## config.mk

```make
export PLATFORM = ihp-sg13g2
export DESIGN_NAME = pipe_reg_execute
export DESIGN_NICKNAME = d
export VERILOG_FILES = /design/src/rtl/pipe_reg_execute.sv
export SDC_FILE = /design/constraint.sdc
export NUM_CORES = 1
export LEC_CHECK = 0
export ABC_CLOCK_PERIOD_IN_PS = 1900
export BUFFER_PORTS_ARGS = -buffer_cell sg13g2_buf_2
export CAP_MARGIN = 40
export CELL_PAD_IN_SITES_DETAIL_PLACEMENT = 1
export CELL_PAD_IN_SITES_GLOBAL_PLACEMENT = 2
export CORE_AREA = 22 22 242 245
export DETAILED_ROUTE_END_ITERATION = 10
export DIE_AREA = 0 0 264 267
export PLACE_DENSITY_LB_ADDON = 0.08
export SYNTH_ARGS = -nofsm -noshare
export SYNTH_HDL_FRONTEND = slang
export SYNTH_SLANG_ARGS = --single-unit
export TNS_END_PERCENT = 50
```

## constraint.sdc

```tcl
create_clock -name clk -period 1.9 [get_ports clk]
set_clock_uncertainty 0.1 [all_clocks]
set_input_delay 0.19 -clock clk [delete_from_list [all_inputs] [get_ports clk]]
set_output_delay 0.19 -clock clk [all_outputs]
set_load 0.005 [all_outputs]
```

## src/rtl/pipe_reg_execute.sv

```systemverilog
// pipe_reg_execute: decode-to-execute pipeline register for the vector CPU.
// Moves opcode, scalar and vector operands, immediate and write-back index
// across the stage boundary with a valid/ready handshake. State changes on the
// falling clock edge. Flush inserts a NOP bubble. A saturating counter records
// the cycles in which the held instruction was not consumed.
// Build option: define PIPE_REG_EXECUTE_SKID_EN to add a second skid entry.
// This makes in_ready a registered signal, so it no longer depends on out_ready.
module pipe_reg_execute #(
   parameter int unsigned XLEN   = 32,
   parameter int unsigned IMM_W  = 8,
   parameter int unsigned LANES  = 4,
   parameter int unsigned ELEM_W = 16,
   parameter int unsigned WB_W   = 3,
   parameter logic [4:0]  NOP_OP = 5'b11110
) (
   input  logic                    clk,
   input  logic                    reset_n,
   input  logic                    flush,
   input  logic                    in_valid,
   output logic                    in_ready,
   input  logic [4:0]              d_opcode,
   input  logic [XLEN-1:0]         d_reg1_data,
   input  logic [XLEN-1:0]         d_reg2_data,
   input  logic [IMM_W-1:0]        d_immediate,
   input  logic [LANES*ELEM_W-1:0] d_vec1_data,
   input  logic [LANES*ELEM_W-1:0] d_vec2_data,
   input  logic [WB_W-1:0]         d_wb_register,
   output logic                    out_valid,
   input  logic                    out_ready,
   output logic [4:0]              q_opcode,
   output logic [XLEN-1:0]         q_reg1_data,
   output logic [XLEN-1:0]         q_reg2_data,
   output logic [IMM_W-1:0]        q_immediate,
   output logic [LANES*ELEM_W-1:0] q_vec1_data,
   output logic [LANES*ELEM_W-1:0] q_vec2_data,
   output logic [WB_W-1:0]         q_wb_register,
   output logic [15:0]             stall_count
);

   localparam int unsigned VW = LANES * ELEM_W;
   localparam int unsigned PW = 5 + 2 * XLEN + IMM_W + 2 * VW + WB_W;
   // An empty stage shows the NOP opcode and a zero payload.
   localparam logic [PW-1:0] EMPTY_PL = {NOP_OP, {(PW-5){1'b0}}};

   logic [PW-1:0] d_pl_s;
   logic [PW-1:0] main_q;
   logic [PW-1:0] main_d;
   logic          valid_q;
   logic          valid_d;
   logic          rdy_en_q;
   logic [15:0]   stall_q;
   logic [15:0]   stall_d;
   logic          in_xfer_s;
   logic          out_xfer_s;

   assign d_pl_s = {d_opcode, d_reg1_data, d_reg2_data, d_immediate,
                    d_vec1_data, d_vec2_data, d_wb_register};

   assign {q_opcode, q_reg1_data, q_reg2_data, q_immediate,
           q_vec1_data, q_vec2_data, q_wb_register} = main_q;
   assign out_valid   = valid_q;
   assign stall_count = stall_q;

`ifdef PIPE_REG_EXECUTE_SKID_EN
   logic [PW-1:0] skid_q;
   logic [PW-1:0] skid_d;
   logic          skid_valid_q;
   logic          skid_valid_d;

   // in_ready depends only on state and flush. out_ready is not used here.
   assign in_ready = rdy_en_q & ~skid_valid_q & ~flush;
`else
   // A single register can accept when it is empty or is being drained.
   assign in_ready = rdy_en_q & (~valid_q | out_ready) & ~flush;
`endif

   assign in_xfer_s  = in_valid & in_ready;
   assign out_xfer_s = valid_q & out_ready;

   // Next-state logic: flush, then fill and drain of the stage entries, then the stall counter.
   always_comb begin
      main_d  = main_q;
      valid_d = valid_q;
`ifdef PIPE_REG_EXECUTE_SKID_EN
      skid_d       = skid_q;
      skid_valid_d = skid_valid_q;
`endif
      if (valid_q && !out_ready && !flush && (stall_q != 16'hFFFF)) begin
         stall_d = stall_q + 16'd1;
      end else begin
         stall_d = stall_q;
      end

      if (flush) begin
         main_d  = EMPTY_PL;
         valid_d = 1'b0;
`ifdef PIPE_REG_EXECUTE_SKID_EN
         skid_valid_d = 1'b0;
`endif
      end else begin
`ifdef PIPE_REG_EXECUTE_SKID_EN
         if (out_xfer_s) begin
            if (skid_valid_q) begin
               // A full skid entry blocks input, so only the older skid entry moves to main.
               main_d       = skid_q;
               valid_d      = 1'b1;
               skid_valid_d = 1'b0;
            end else if (in_xfer_s) begin
               main_d  = d_pl_s;
               valid_d = 1'b1;
            end else begin
               main_d  = EMPTY_PL;
               valid_d = 1'b0;
            end
         end else if (in_xfer_s) begin
            if (valid_q) begin
               skid_d       = d_pl_s;
               skid_valid_d = 1'b1;
            end else begin
               main_d  = d_pl_s;
               valid_d = 1'b1;
            end
         end else begin
            main_d  = main_q;
            valid_d = valid_q;
         end
`else
         if (in_xfer_s) begin
            main_d  = d_pl_s;
            valid_d = 1'b1;
         end else if (out_xfer_s) begin
            main_d  = EMPTY_PL;
            valid_d = 1'b0;
         end else begin
            main_d  = main_q;
            valid_d = valid_q;
         end
`endif
      end
   end

   // Stage state register. It updates on the falling edge and resets asynchronously.
   always_ff @(negedge clk or negedge reset_n) begin
      if (!reset_n) begin
         main_q   <= EMPTY_PL;
         valid_q  <= 1'b0;
         stall_q  <= 16'd0;
         rdy_en_q <= 1'b0;
      end else begin
         main_q   <= main_d;
         valid_q  <= valid_d;
         stall_q  <= stall_d;
         rdy_en_q <= 1'b1;
      end
   end

`ifdef PIPE_REG_EXECUTE_SKID_EN
   // Skid entry register. It holds the instruction accepted while main is stalled.
   always_ff @(negedge clk or negedge reset_n) begin
      if (!reset_n) begin
         skid_q       <= {PW{1'b0}};
         skid_valid_q <= 1'b0;
      end else begin
         skid_q       <= skid_d;
         skid_valid_q <= skid_valid_d;
      end
   end
`endif

endmodule

```

==> flow_summary.ini, run 1 <==
[layout]
layout-drive-gt1-share_pct = 41.02
seq_area_um2 = 11190
multi_input_area_um2 = 2988
n_antenna_cell = 0
nFillCells = 3219
final_nets = 1803
area_growth_syn_to_layout_pct = 56.74
final_util_pct = 51.14

[critical_path]
crit_cells = 4
crit_path_start_kind = register
cp_max_fo = 2
slowest_stage = dfrbpq_1
reg2reg_depth = 5
critical_path_buf_inv_count = 2
critPathTopFamily = flip-flops
end_kind = output pin
cp_common_cell = buf_2
worst-setup-path-type = reg -> out
cp.arrival_ns = 1.78
path_cells = nand2b_1 -> buf_2 -> and2_1 -> buf_2
crit_required_ns = 1.61
max_stage_delay_ns = 0.18

[run]
cap_violations = 0

[drt]
ant_nets = 0
route.detailed.drc = 0
wl_metal4_um = 562
wire_per_inst_um = 32.32
routed_wl_um = 51460
avgViaCountPerCell = 5.171
metal3_length_um = 24210
drt_iter0_markers = 356
num_vias = 8233
drt-metal2-wl_um = 26590
drt-pass1-iter-count = 4

[timing]
rsz0062_at_grt = true
timing.hold.ws_ns = 0.1856
drv_fanout = 0
worst_slew_pin_slew_ns = 0.2521
hold_viol_final = 0
setup_slack_ns = -0.1665
setup_viol = 4
slew-limit-headroom_pct = 89.94
finalMaxSlewViolations = 0

[place]
port_buffers = 438
place.gp.congestion = 0.6145
dpl.hpwl_um = 40990

[synthesis]
yosys-top-cells-area = dfrbpq_1 (70%), a22oi_1 (14%), inv_1 (7.3%)
syn_area_um2 = 15730
synth_flop_cell = dfrbpq_1
yosys.area.top_type = dfrbpq_1
syn-mean-instance-area_um2 = 20.56
ys_seq_elements = 226
synth_top_cell_area_share_pct = 70.43
synth_most_common_cell = dfrbpq_1
synthTopCellsByCount = dfrbpq_1 (226), inv_1 (212), a22oi_1 (205), buf_2 (26), buf_1 (12)
yosysSeqAreaShare_pct = 70.43
syn_nets = 978
ys_warn_count = 1
syn_inst = 765
ys_types = 28

[worst_hold_path]
worstHoldPathType = reg -> reg
hold_depth = 2

[clock_tree]
clkLatencyLatePin_ns = 0.32
clockRootBuffer = buf_8
clk_pin_slew_ns = 0.02
cts_tree = done
clockBufferDepth = 3
clkSinkCount = 226
cts_buffers = 38
cts_max_level = 3

[floorplanning]
core_area_um2 = 48200
nWellTaps = 0
rows = 58
die_x_um = 264
die_height_um = 267
start_util_pct = 32.63
dieArea_um2 = 70490
io_pins = 439

[power_and_ir_drop]
power.clock.fraction_pct = 41.0
p_leak_uw = 1.526
power_density_nw_per_um2 = 532.9
p_sw_uw = 2650
pwr-share-comb_pct = 6.9
totalPowerFinal_uw = 13140
internal_power_uw = 10480
seqPwrFrac_pct = 52.1
switching_share_pct = 20.17
vdd_ir_drop_max_v = 0.02007

[global_routing]
overflow = 0
grtUsageTotal_pct = 9.284
grt_pass1_vias = 9103
grt_pass1_wl_um = 72710
antenna_found_initial = 0
grt_max_degree = 9

[run_status]
status = complete, but fails checks
violations = setup timing
tightest hold or removal path: stages (launching register included):
cell and delay [ns]:
dfrbpq_1 0.17, nand2_1 0.03, o21ai_1 0.04
registers in the layout, indices dropped and copies added, names as in the netlist:
register and cells:
main_q 208, stall_count 16, rdy_en_q 1, out_valid 1
cell usage in the layout, fill, tap and decap left out, drive strengths merged:
cell type	n
tiehi	1
nand2	11
dfrbpq	226
nor2b	2
or2	2
nor3	2
xnor2	3
nand4	6
or3	1
nand3	7
o21ai	7
and3	4
inv	437
mux2	5
a21oi	9
nor4	2
and2	3
nor2	5
a22oi	205
buf	651
a21o	1
nand2b	2
metrics by stage:
step / worst slack, ns / TNS (ns) / area (um^2) / instances
floorplan: -0.1412 / -20.51 / 16230 / 765
global placement: -0.3047 / -52.22 / 21260 / 1304
detailed placement: -0.3134 / -60.14 / 21280 / 1307
CTS: -0.1891 / -0.4024 / 24300 / 1581
global route: -0.2414 / -0.6379 / 24650 / 1592
finish: -0.1665 / -0.1849 / 24650 / 1592
kinds of logic after synthesis:
logic type      share of synthesized area, %
compound gates                         15.15
xor+xnor                              0.2770
mux                                   0.5771
other cells                          0.04617
buf+inv                                10.64
simple gates                           2.874
flops                                  70.43
metal layers:
| metal | global-route usage, % | up-vias | part of all wire (%) |
|---|---|---|---|
| Metal3 | 15.90 | 46 | 47 |
| Metal1 | - | 4413 | - |
| Metal5 | 0.06376 | - | 0.18 |
| Metal2 | 21.68 | 3772 | 52 |
| Metal4 | 0.006078 | 2 | 1.1 |
final timing paths:
check / from / end / slack (ns)
min: main_q[205] / main_q[205] / 0.19
max reg2reg: stall_count[6] / stall_count[2] / 0.59
max: out_valid / in_ready / -0.17
min reg2reg: main_q[205] / main_q[205] / 0.19
max in group asynchronous: reset_n / main_q[141] / 0.16
min in group asynchronous: reset_n / main_q[202] / 1.01
timing repair:
action,4_1_cts,5_1_grt
hold buffers,0,0
setup buffers,10,14
endpoints found under the hold margin,0,0
gates resized for setup,19,74
pin swaps,3,4
endpoints found under the setup margin,14,150
final cells by class:
class | instances | area share, %
Multi-Input combinational cell | 277 | 12.12
Tie cell | 1 | 0.02944
Clock inverter | 226 | 4.990
Clock buffer | 42 | 6.934
Sequential cell | 226 | 45.39
Timing Repair Buffer | 609 | 25.87
Inverter | 211 | 4.659
power by group through the flow:
stage	combinational (uW)	sequential [uW]	clock, uW
after floorplan	272	6850	510
after global placement	845	6860	510
after detailed placement	858	6870	510
after CTS	868	6830	5400
after global routing	977	6850	5830
final	902	6840	5390
(Power assumes the default switching activity.)
==> run 2, diff against run 1 <==
--- a/constraint.sdc
+++ b/constraint.sdc
@@ -4,2 +4,2 @@
 set_output_delay 0.19 -clock clk [all_outputs]
-set_load 0.005 [all_outputs]
+set_load 0.02 [all_outputs]
==> run 2 against run 1 <==
The run still ends with setup timing unresolved. Final area rose by 9.3%. Critical path depth did not move. Core utilization up 4.8 points. Combinational power increased by 36%. Via count grew 0.68%. Critical endpoint unchanged.
==> flow_summary.ini, run 2 (synthesis results as in run 1) <==
[drt]
ant_nets = 0
wl_metal4_um = 661
route.detailed.drc = 0
num_vias = 8289
avgViaCountPerCell = 5.226
drt-metal2-wl_um = 28090
maxUsedRoutingLayer = Metal4
metal3_length_um = 23510
drt_iter0_markers = 334
routed_wl_um = 52260
wire_per_inst_um = 32.95
drt-pass1-iter-count = 4

[clock_tree]
clkSinkCount = 226
clockRootBuffer = buf_8
cts_tree = done
cts_buffers = 38
cts_hold_buf = 0
cts_max_level = 3
clk_pin_slew_ns = 0.03
clkLatencyLatePin_ns = 0.32
clockBufferDepth = 3

[layout]
final_cells = 1586
layout-drive-gt1-share_pct = 45.65
final_cell_mix = inv_1 (435), buf_2 (349), a22oi_1 (205), buf_8 (189), dfrbpq_2 (116)
n_antenna_cell = 0
largest_reg_flops = 208
final_util_pct = 55.91
area_growth_syn_to_layout_pct = 71.35
layout_commonest_cell = inv_1
regMostFlops = main_q
fin_area_um2 = 26950
final_nets = 1797

[timing]
worst_slew_pin_slew_ns = 0.2206
setup_slack_ns = -0.1919
setup_viol = 9
slew-limit-headroom_pct = 91.20
finalMaxSlewViolations = 0
hold_viol_final = 0
drv_fanout = 0
finalSetupTns_ns = -0.2758
rsz0062_at_grt = true

[floorplanning]
start_util_pct = 32.63
dieArea_um2 = 70490
rows = 58
nWellTaps = 0
core_area_um2 = 48200
io_pins = 439
die_height_um = 267
die_x_um = 264

[place]
port_buffers = 438
dpl_cell_area_um2 = 21370
dpl.hpwl_um = 40620
place.gp.congestion = 0.6174
dp_worst_setup_slack_ns = -0.5770
post-place-cells = 1306

[critical_path]
slowest_stage = dfrbpq_1
crit_required_ns = 1.61
max_stage_delay_ns = 0.17
end_kind = output pin
critPathTopFamily = simple AND/OR/NAND/NOR gates
critical_path_buf_inv_count = 2
path_cells = nor2b_2 -> buf_1 -> and2_2 -> buf_8
cp_max_fo = 2
worst-setup-path-type = reg -> out
cp.arrival_ns = 1.80
crit_path_start_kind = register

[run_status]
status = complete, but fails checks
violations = setup timing

[global_routing]
grtUsageTotal_pct = 9.250
overflow = 0
grt_pass1_wl_um = 72840
grt_max_degree = 9
antenna_found_initial = 0
grt_pass1_vias = 9155

[power_and_ir_drop]
p_leak_uw = 1.466
power_density_nw_per_um2 = 502.8
vdd_ir_drop_max_v = 0.007981

[run]
cap_violations = 0

[worst_hold_path]
worstHoldPathType = reg -> reg
==> run 2: cell types whose count changed in the layout (fill, tap and decap cells not counted), sizes merged <==
cell | before | now
buf | 651 | 645
==> run 2: final timing paths <==
path,start,endpoint,slack (ns),depth (start not counted)
min,main_q[205],main_q[205],0.19,2
max,rdy_en_q,in_ready,-0.19,4
min reg2reg,main_q[205],main_q[205],0.19,2
min in group asynchronous,reset_n,main_q[138],1.08,2
max in group asynchronous,reset_n,main_q[183],0.30,3
max reg2reg,stall_count[6],stall_count[1],0.59,5
==> run 2: layout make-up <==
class / count / area [um^2]
sequential: 226 / 11280
inverter: 211 / 1152
multi-input combinational: 277 / 2992
clock buffer: 42 / 1709
timing repair buffer: 603 / 8577
fill: 3049 / 21250
tie: 1 / 7.258
clock inverter: 226 / 1230
==> run 2: worst register-to-register path: stages, from the launching register on <==
cell,delay [ns]
dfrbpq_2,0.19
buf_1,0.14
nand4_1,0.21
nor4_1,0.20
nand2b_1,0.22
a21oi_1,0.12
==> run 2: per-stage QoR <==
stage,total power [uW],hold slack (ns)
after detailed placement,8373,0.1794
after floorplan,7754,0.1625
final,13550,0.1933
after global routing,14100,0.2124
after global placement,8361,0.1733
after CTS,13360,0.1873
==> run 2: timing repair <==
item,in CTS,in global routing
pin swaps,18,3
resized for setup,82,257
setup buffers,14,4
setup endpoints to repair,93,409
==> run 2: per-layer routing <==
metal   GRT usage (%)  vias up
Metal1              -     4400
Metal5              0        -
Metal2          22.17     3818
Metal4         0.2249        0
Metal3          15.28       71
==> run 2: power by group <==
part / internal (uW) / switching [uW] / total, uW
logic: 682 / 547 / 1230
registers: 6770 / 113 / 6880
clock network: 3240 / 2190 / 5440
total: 10700 / 2850 / 13500
==> run 3, diff against run 2 <==
SKIP_CTS_REPAIR_TIMING = 1   (was unset)
==> run 3 against run 2 <==
The run still ends with setup timing unresolved. Die area did not move. First-iteration DRC count fell by 4.8%. Combinational power barely moved. Register-to-register slack barely moved. Largest cell class unchanged. Critical path depth did not move. Count of clock-buffer cells in the layout did not move. Non-clock buffer count rose by 18. Core utilization barely moved. Sequential power barely moved. Hold slack improved by 0.0050 ns. Sequential share of layout area rose by 0.10 points. Global-route usage fell by 0.11 points.
==> flow_summary.ini, run 3 (synthesis results as in run 1) <==
[drt]
num_vias = 8359
route.detailed.drc = 0
drt_iter0_markers = 318
ant_nets = 0
routed_wl_um = 52250
drt-pass1-iter-count = 4
avgViaCountPerCell = 5.211
wire_per_inst_um = 32.57

[layout]
area_growth_syn_to_layout_pct = 71.41
n_antenna_cell = 0
largest_reg_flops = 208
final_nets = 1815
layout_commonest_cell = inv_1
seq_area_um2 = 11310
multi_input_area_um2 = 2992
final_cell_mix = inv_1 (433), buf_2 (327), buf_8 (208), a22oi_1 (205), dfrbpq_2 (133)
final_util_pct = 55.93
nFillCells = 3041
layout-drive-gt1-share_pct = 45.39
regMostFlops = main_q

[power_and_ir_drop]
power_density_nw_per_um2 = 503.1
p_leak_uw = 1.463
vdd_ir_drop_max_v = 0.01627

[global_routing]
busiest_layer = Metal2
globalRoutemetal2Util_pct = 21.73
metal4_usage_pct = 0.2249
grt_pass1_wl_um = 71960
grt_pass1_vias = 9068
grt_max_degree = 9
gr-usage-metal3_pct = 15.24
grtUsageTotal_pct = 9.142
overflow = 0
antenna_found_initial = 0

[place]
dp_worst_setup_slack_ns = -0.5770
dpl.hpwl_um = 40620
port_buffers = 438
place.gp.congestion = 0.6174

[clock_tree]
cts_tree = done
cts_max_level = 3
clockBufferDepth = 3
clk_pin_slew_ns = 0.03
cts_buffers = 38
clkLatencyLatePin_ns = 0.33
clockRootBuffer = buf_8
clkSinkCount = 226

[timing]
setup_slack_ns = -0.1918
worst_slew_pin_slew_ns = 0.2155
setup_viol = 2
slew-limit-headroom_pct = 91.40
rsz0062_at_grt = true
finalMaxSlewViolations = 0
drv_fanout = 0
hold_viol_final = 0

[run_status]
status = complete, but fails checks
violations = setup timing

[floorplanning]
die_x_um = 264
dieArea_um2 = 70490
core_area_um2 = 48200
die_height_um = 267
rows = 58
start_util_pct = 32.63
nWellTaps = 0
io_pins = 439

[critical_path]
cp.arrival_ns = 1.80
crit_required_ns = 1.61
cp-startpoint = rdy_en_q
worst-setup-path-type = reg -> out
end_kind = output pin
crit_path_start_kind = register
regToRegStartpoint = stall_count[3]
cp_max_fo = 2

[worst_hold_path]
worstHoldPathType = reg -> reg
worstHoldStart = main_q[146]

[run]
cap_violations = 0
[run 3: where the power goes]
group,switching (uW),internal (uW)
clock network,2190,3240
registers,112,6780
logic,549,683
[run 3: final cells by class]
class / count / share of cell area [%]
timing repair buffer: 621 / 31.72
clock buffer: 42 / 6.340
tie: 1 / 0.02692
clock inverter: 226 / 4.563
multi-input combinational: 277 / 11.10
inverter: 211 / 4.287
sequential: 226 / 41.96
[run 3: worst paths after layout]
kind / endpoint / slack, ns / depth (start not counted)
max: in_ready / -0.19 / 4
min in group asynchronous: main_q[138] / 1.09 / 2
min reg2reg: main_q[146] / 0.20 / 2
max in group asynchronous: main_q[183] / 0.29 / 3
max reg2reg: stall_count[9] / 0.59 / 5
min: main_q[146] / 0.20 / 2
[run 3: critical path, cell delays in order, from the launching register on]
cell and delay (ns):
dfrbpq_1 0.17, nor2b_2 0.10, buf_1 0.07, and2_2 0.11, buf_8 0.08
[run 3: stage by stage]
stage	hold WS (ns)	cells	power, uW	area (um^2)	setup TNS (ns)
floorplan	0.1625	765	7754	16160	-21.27
global placement	0.1733	1304	8361	21360	-58.27
detailed placement	0.1794	1306	8373	21370	-75.47
CTS	0.1873	1573	13250	24310	-8.562
global route	0.2124	1604	14120	26960	-1.368
finish	0.1983	1604	13560	26960	-0.1961
[run 3: metal layers]
metal	wire length [um]	share of wire [%]
Metal5	0	0
Metal4	958	1.8
Metal3	23590	45
Metal2	27700	53
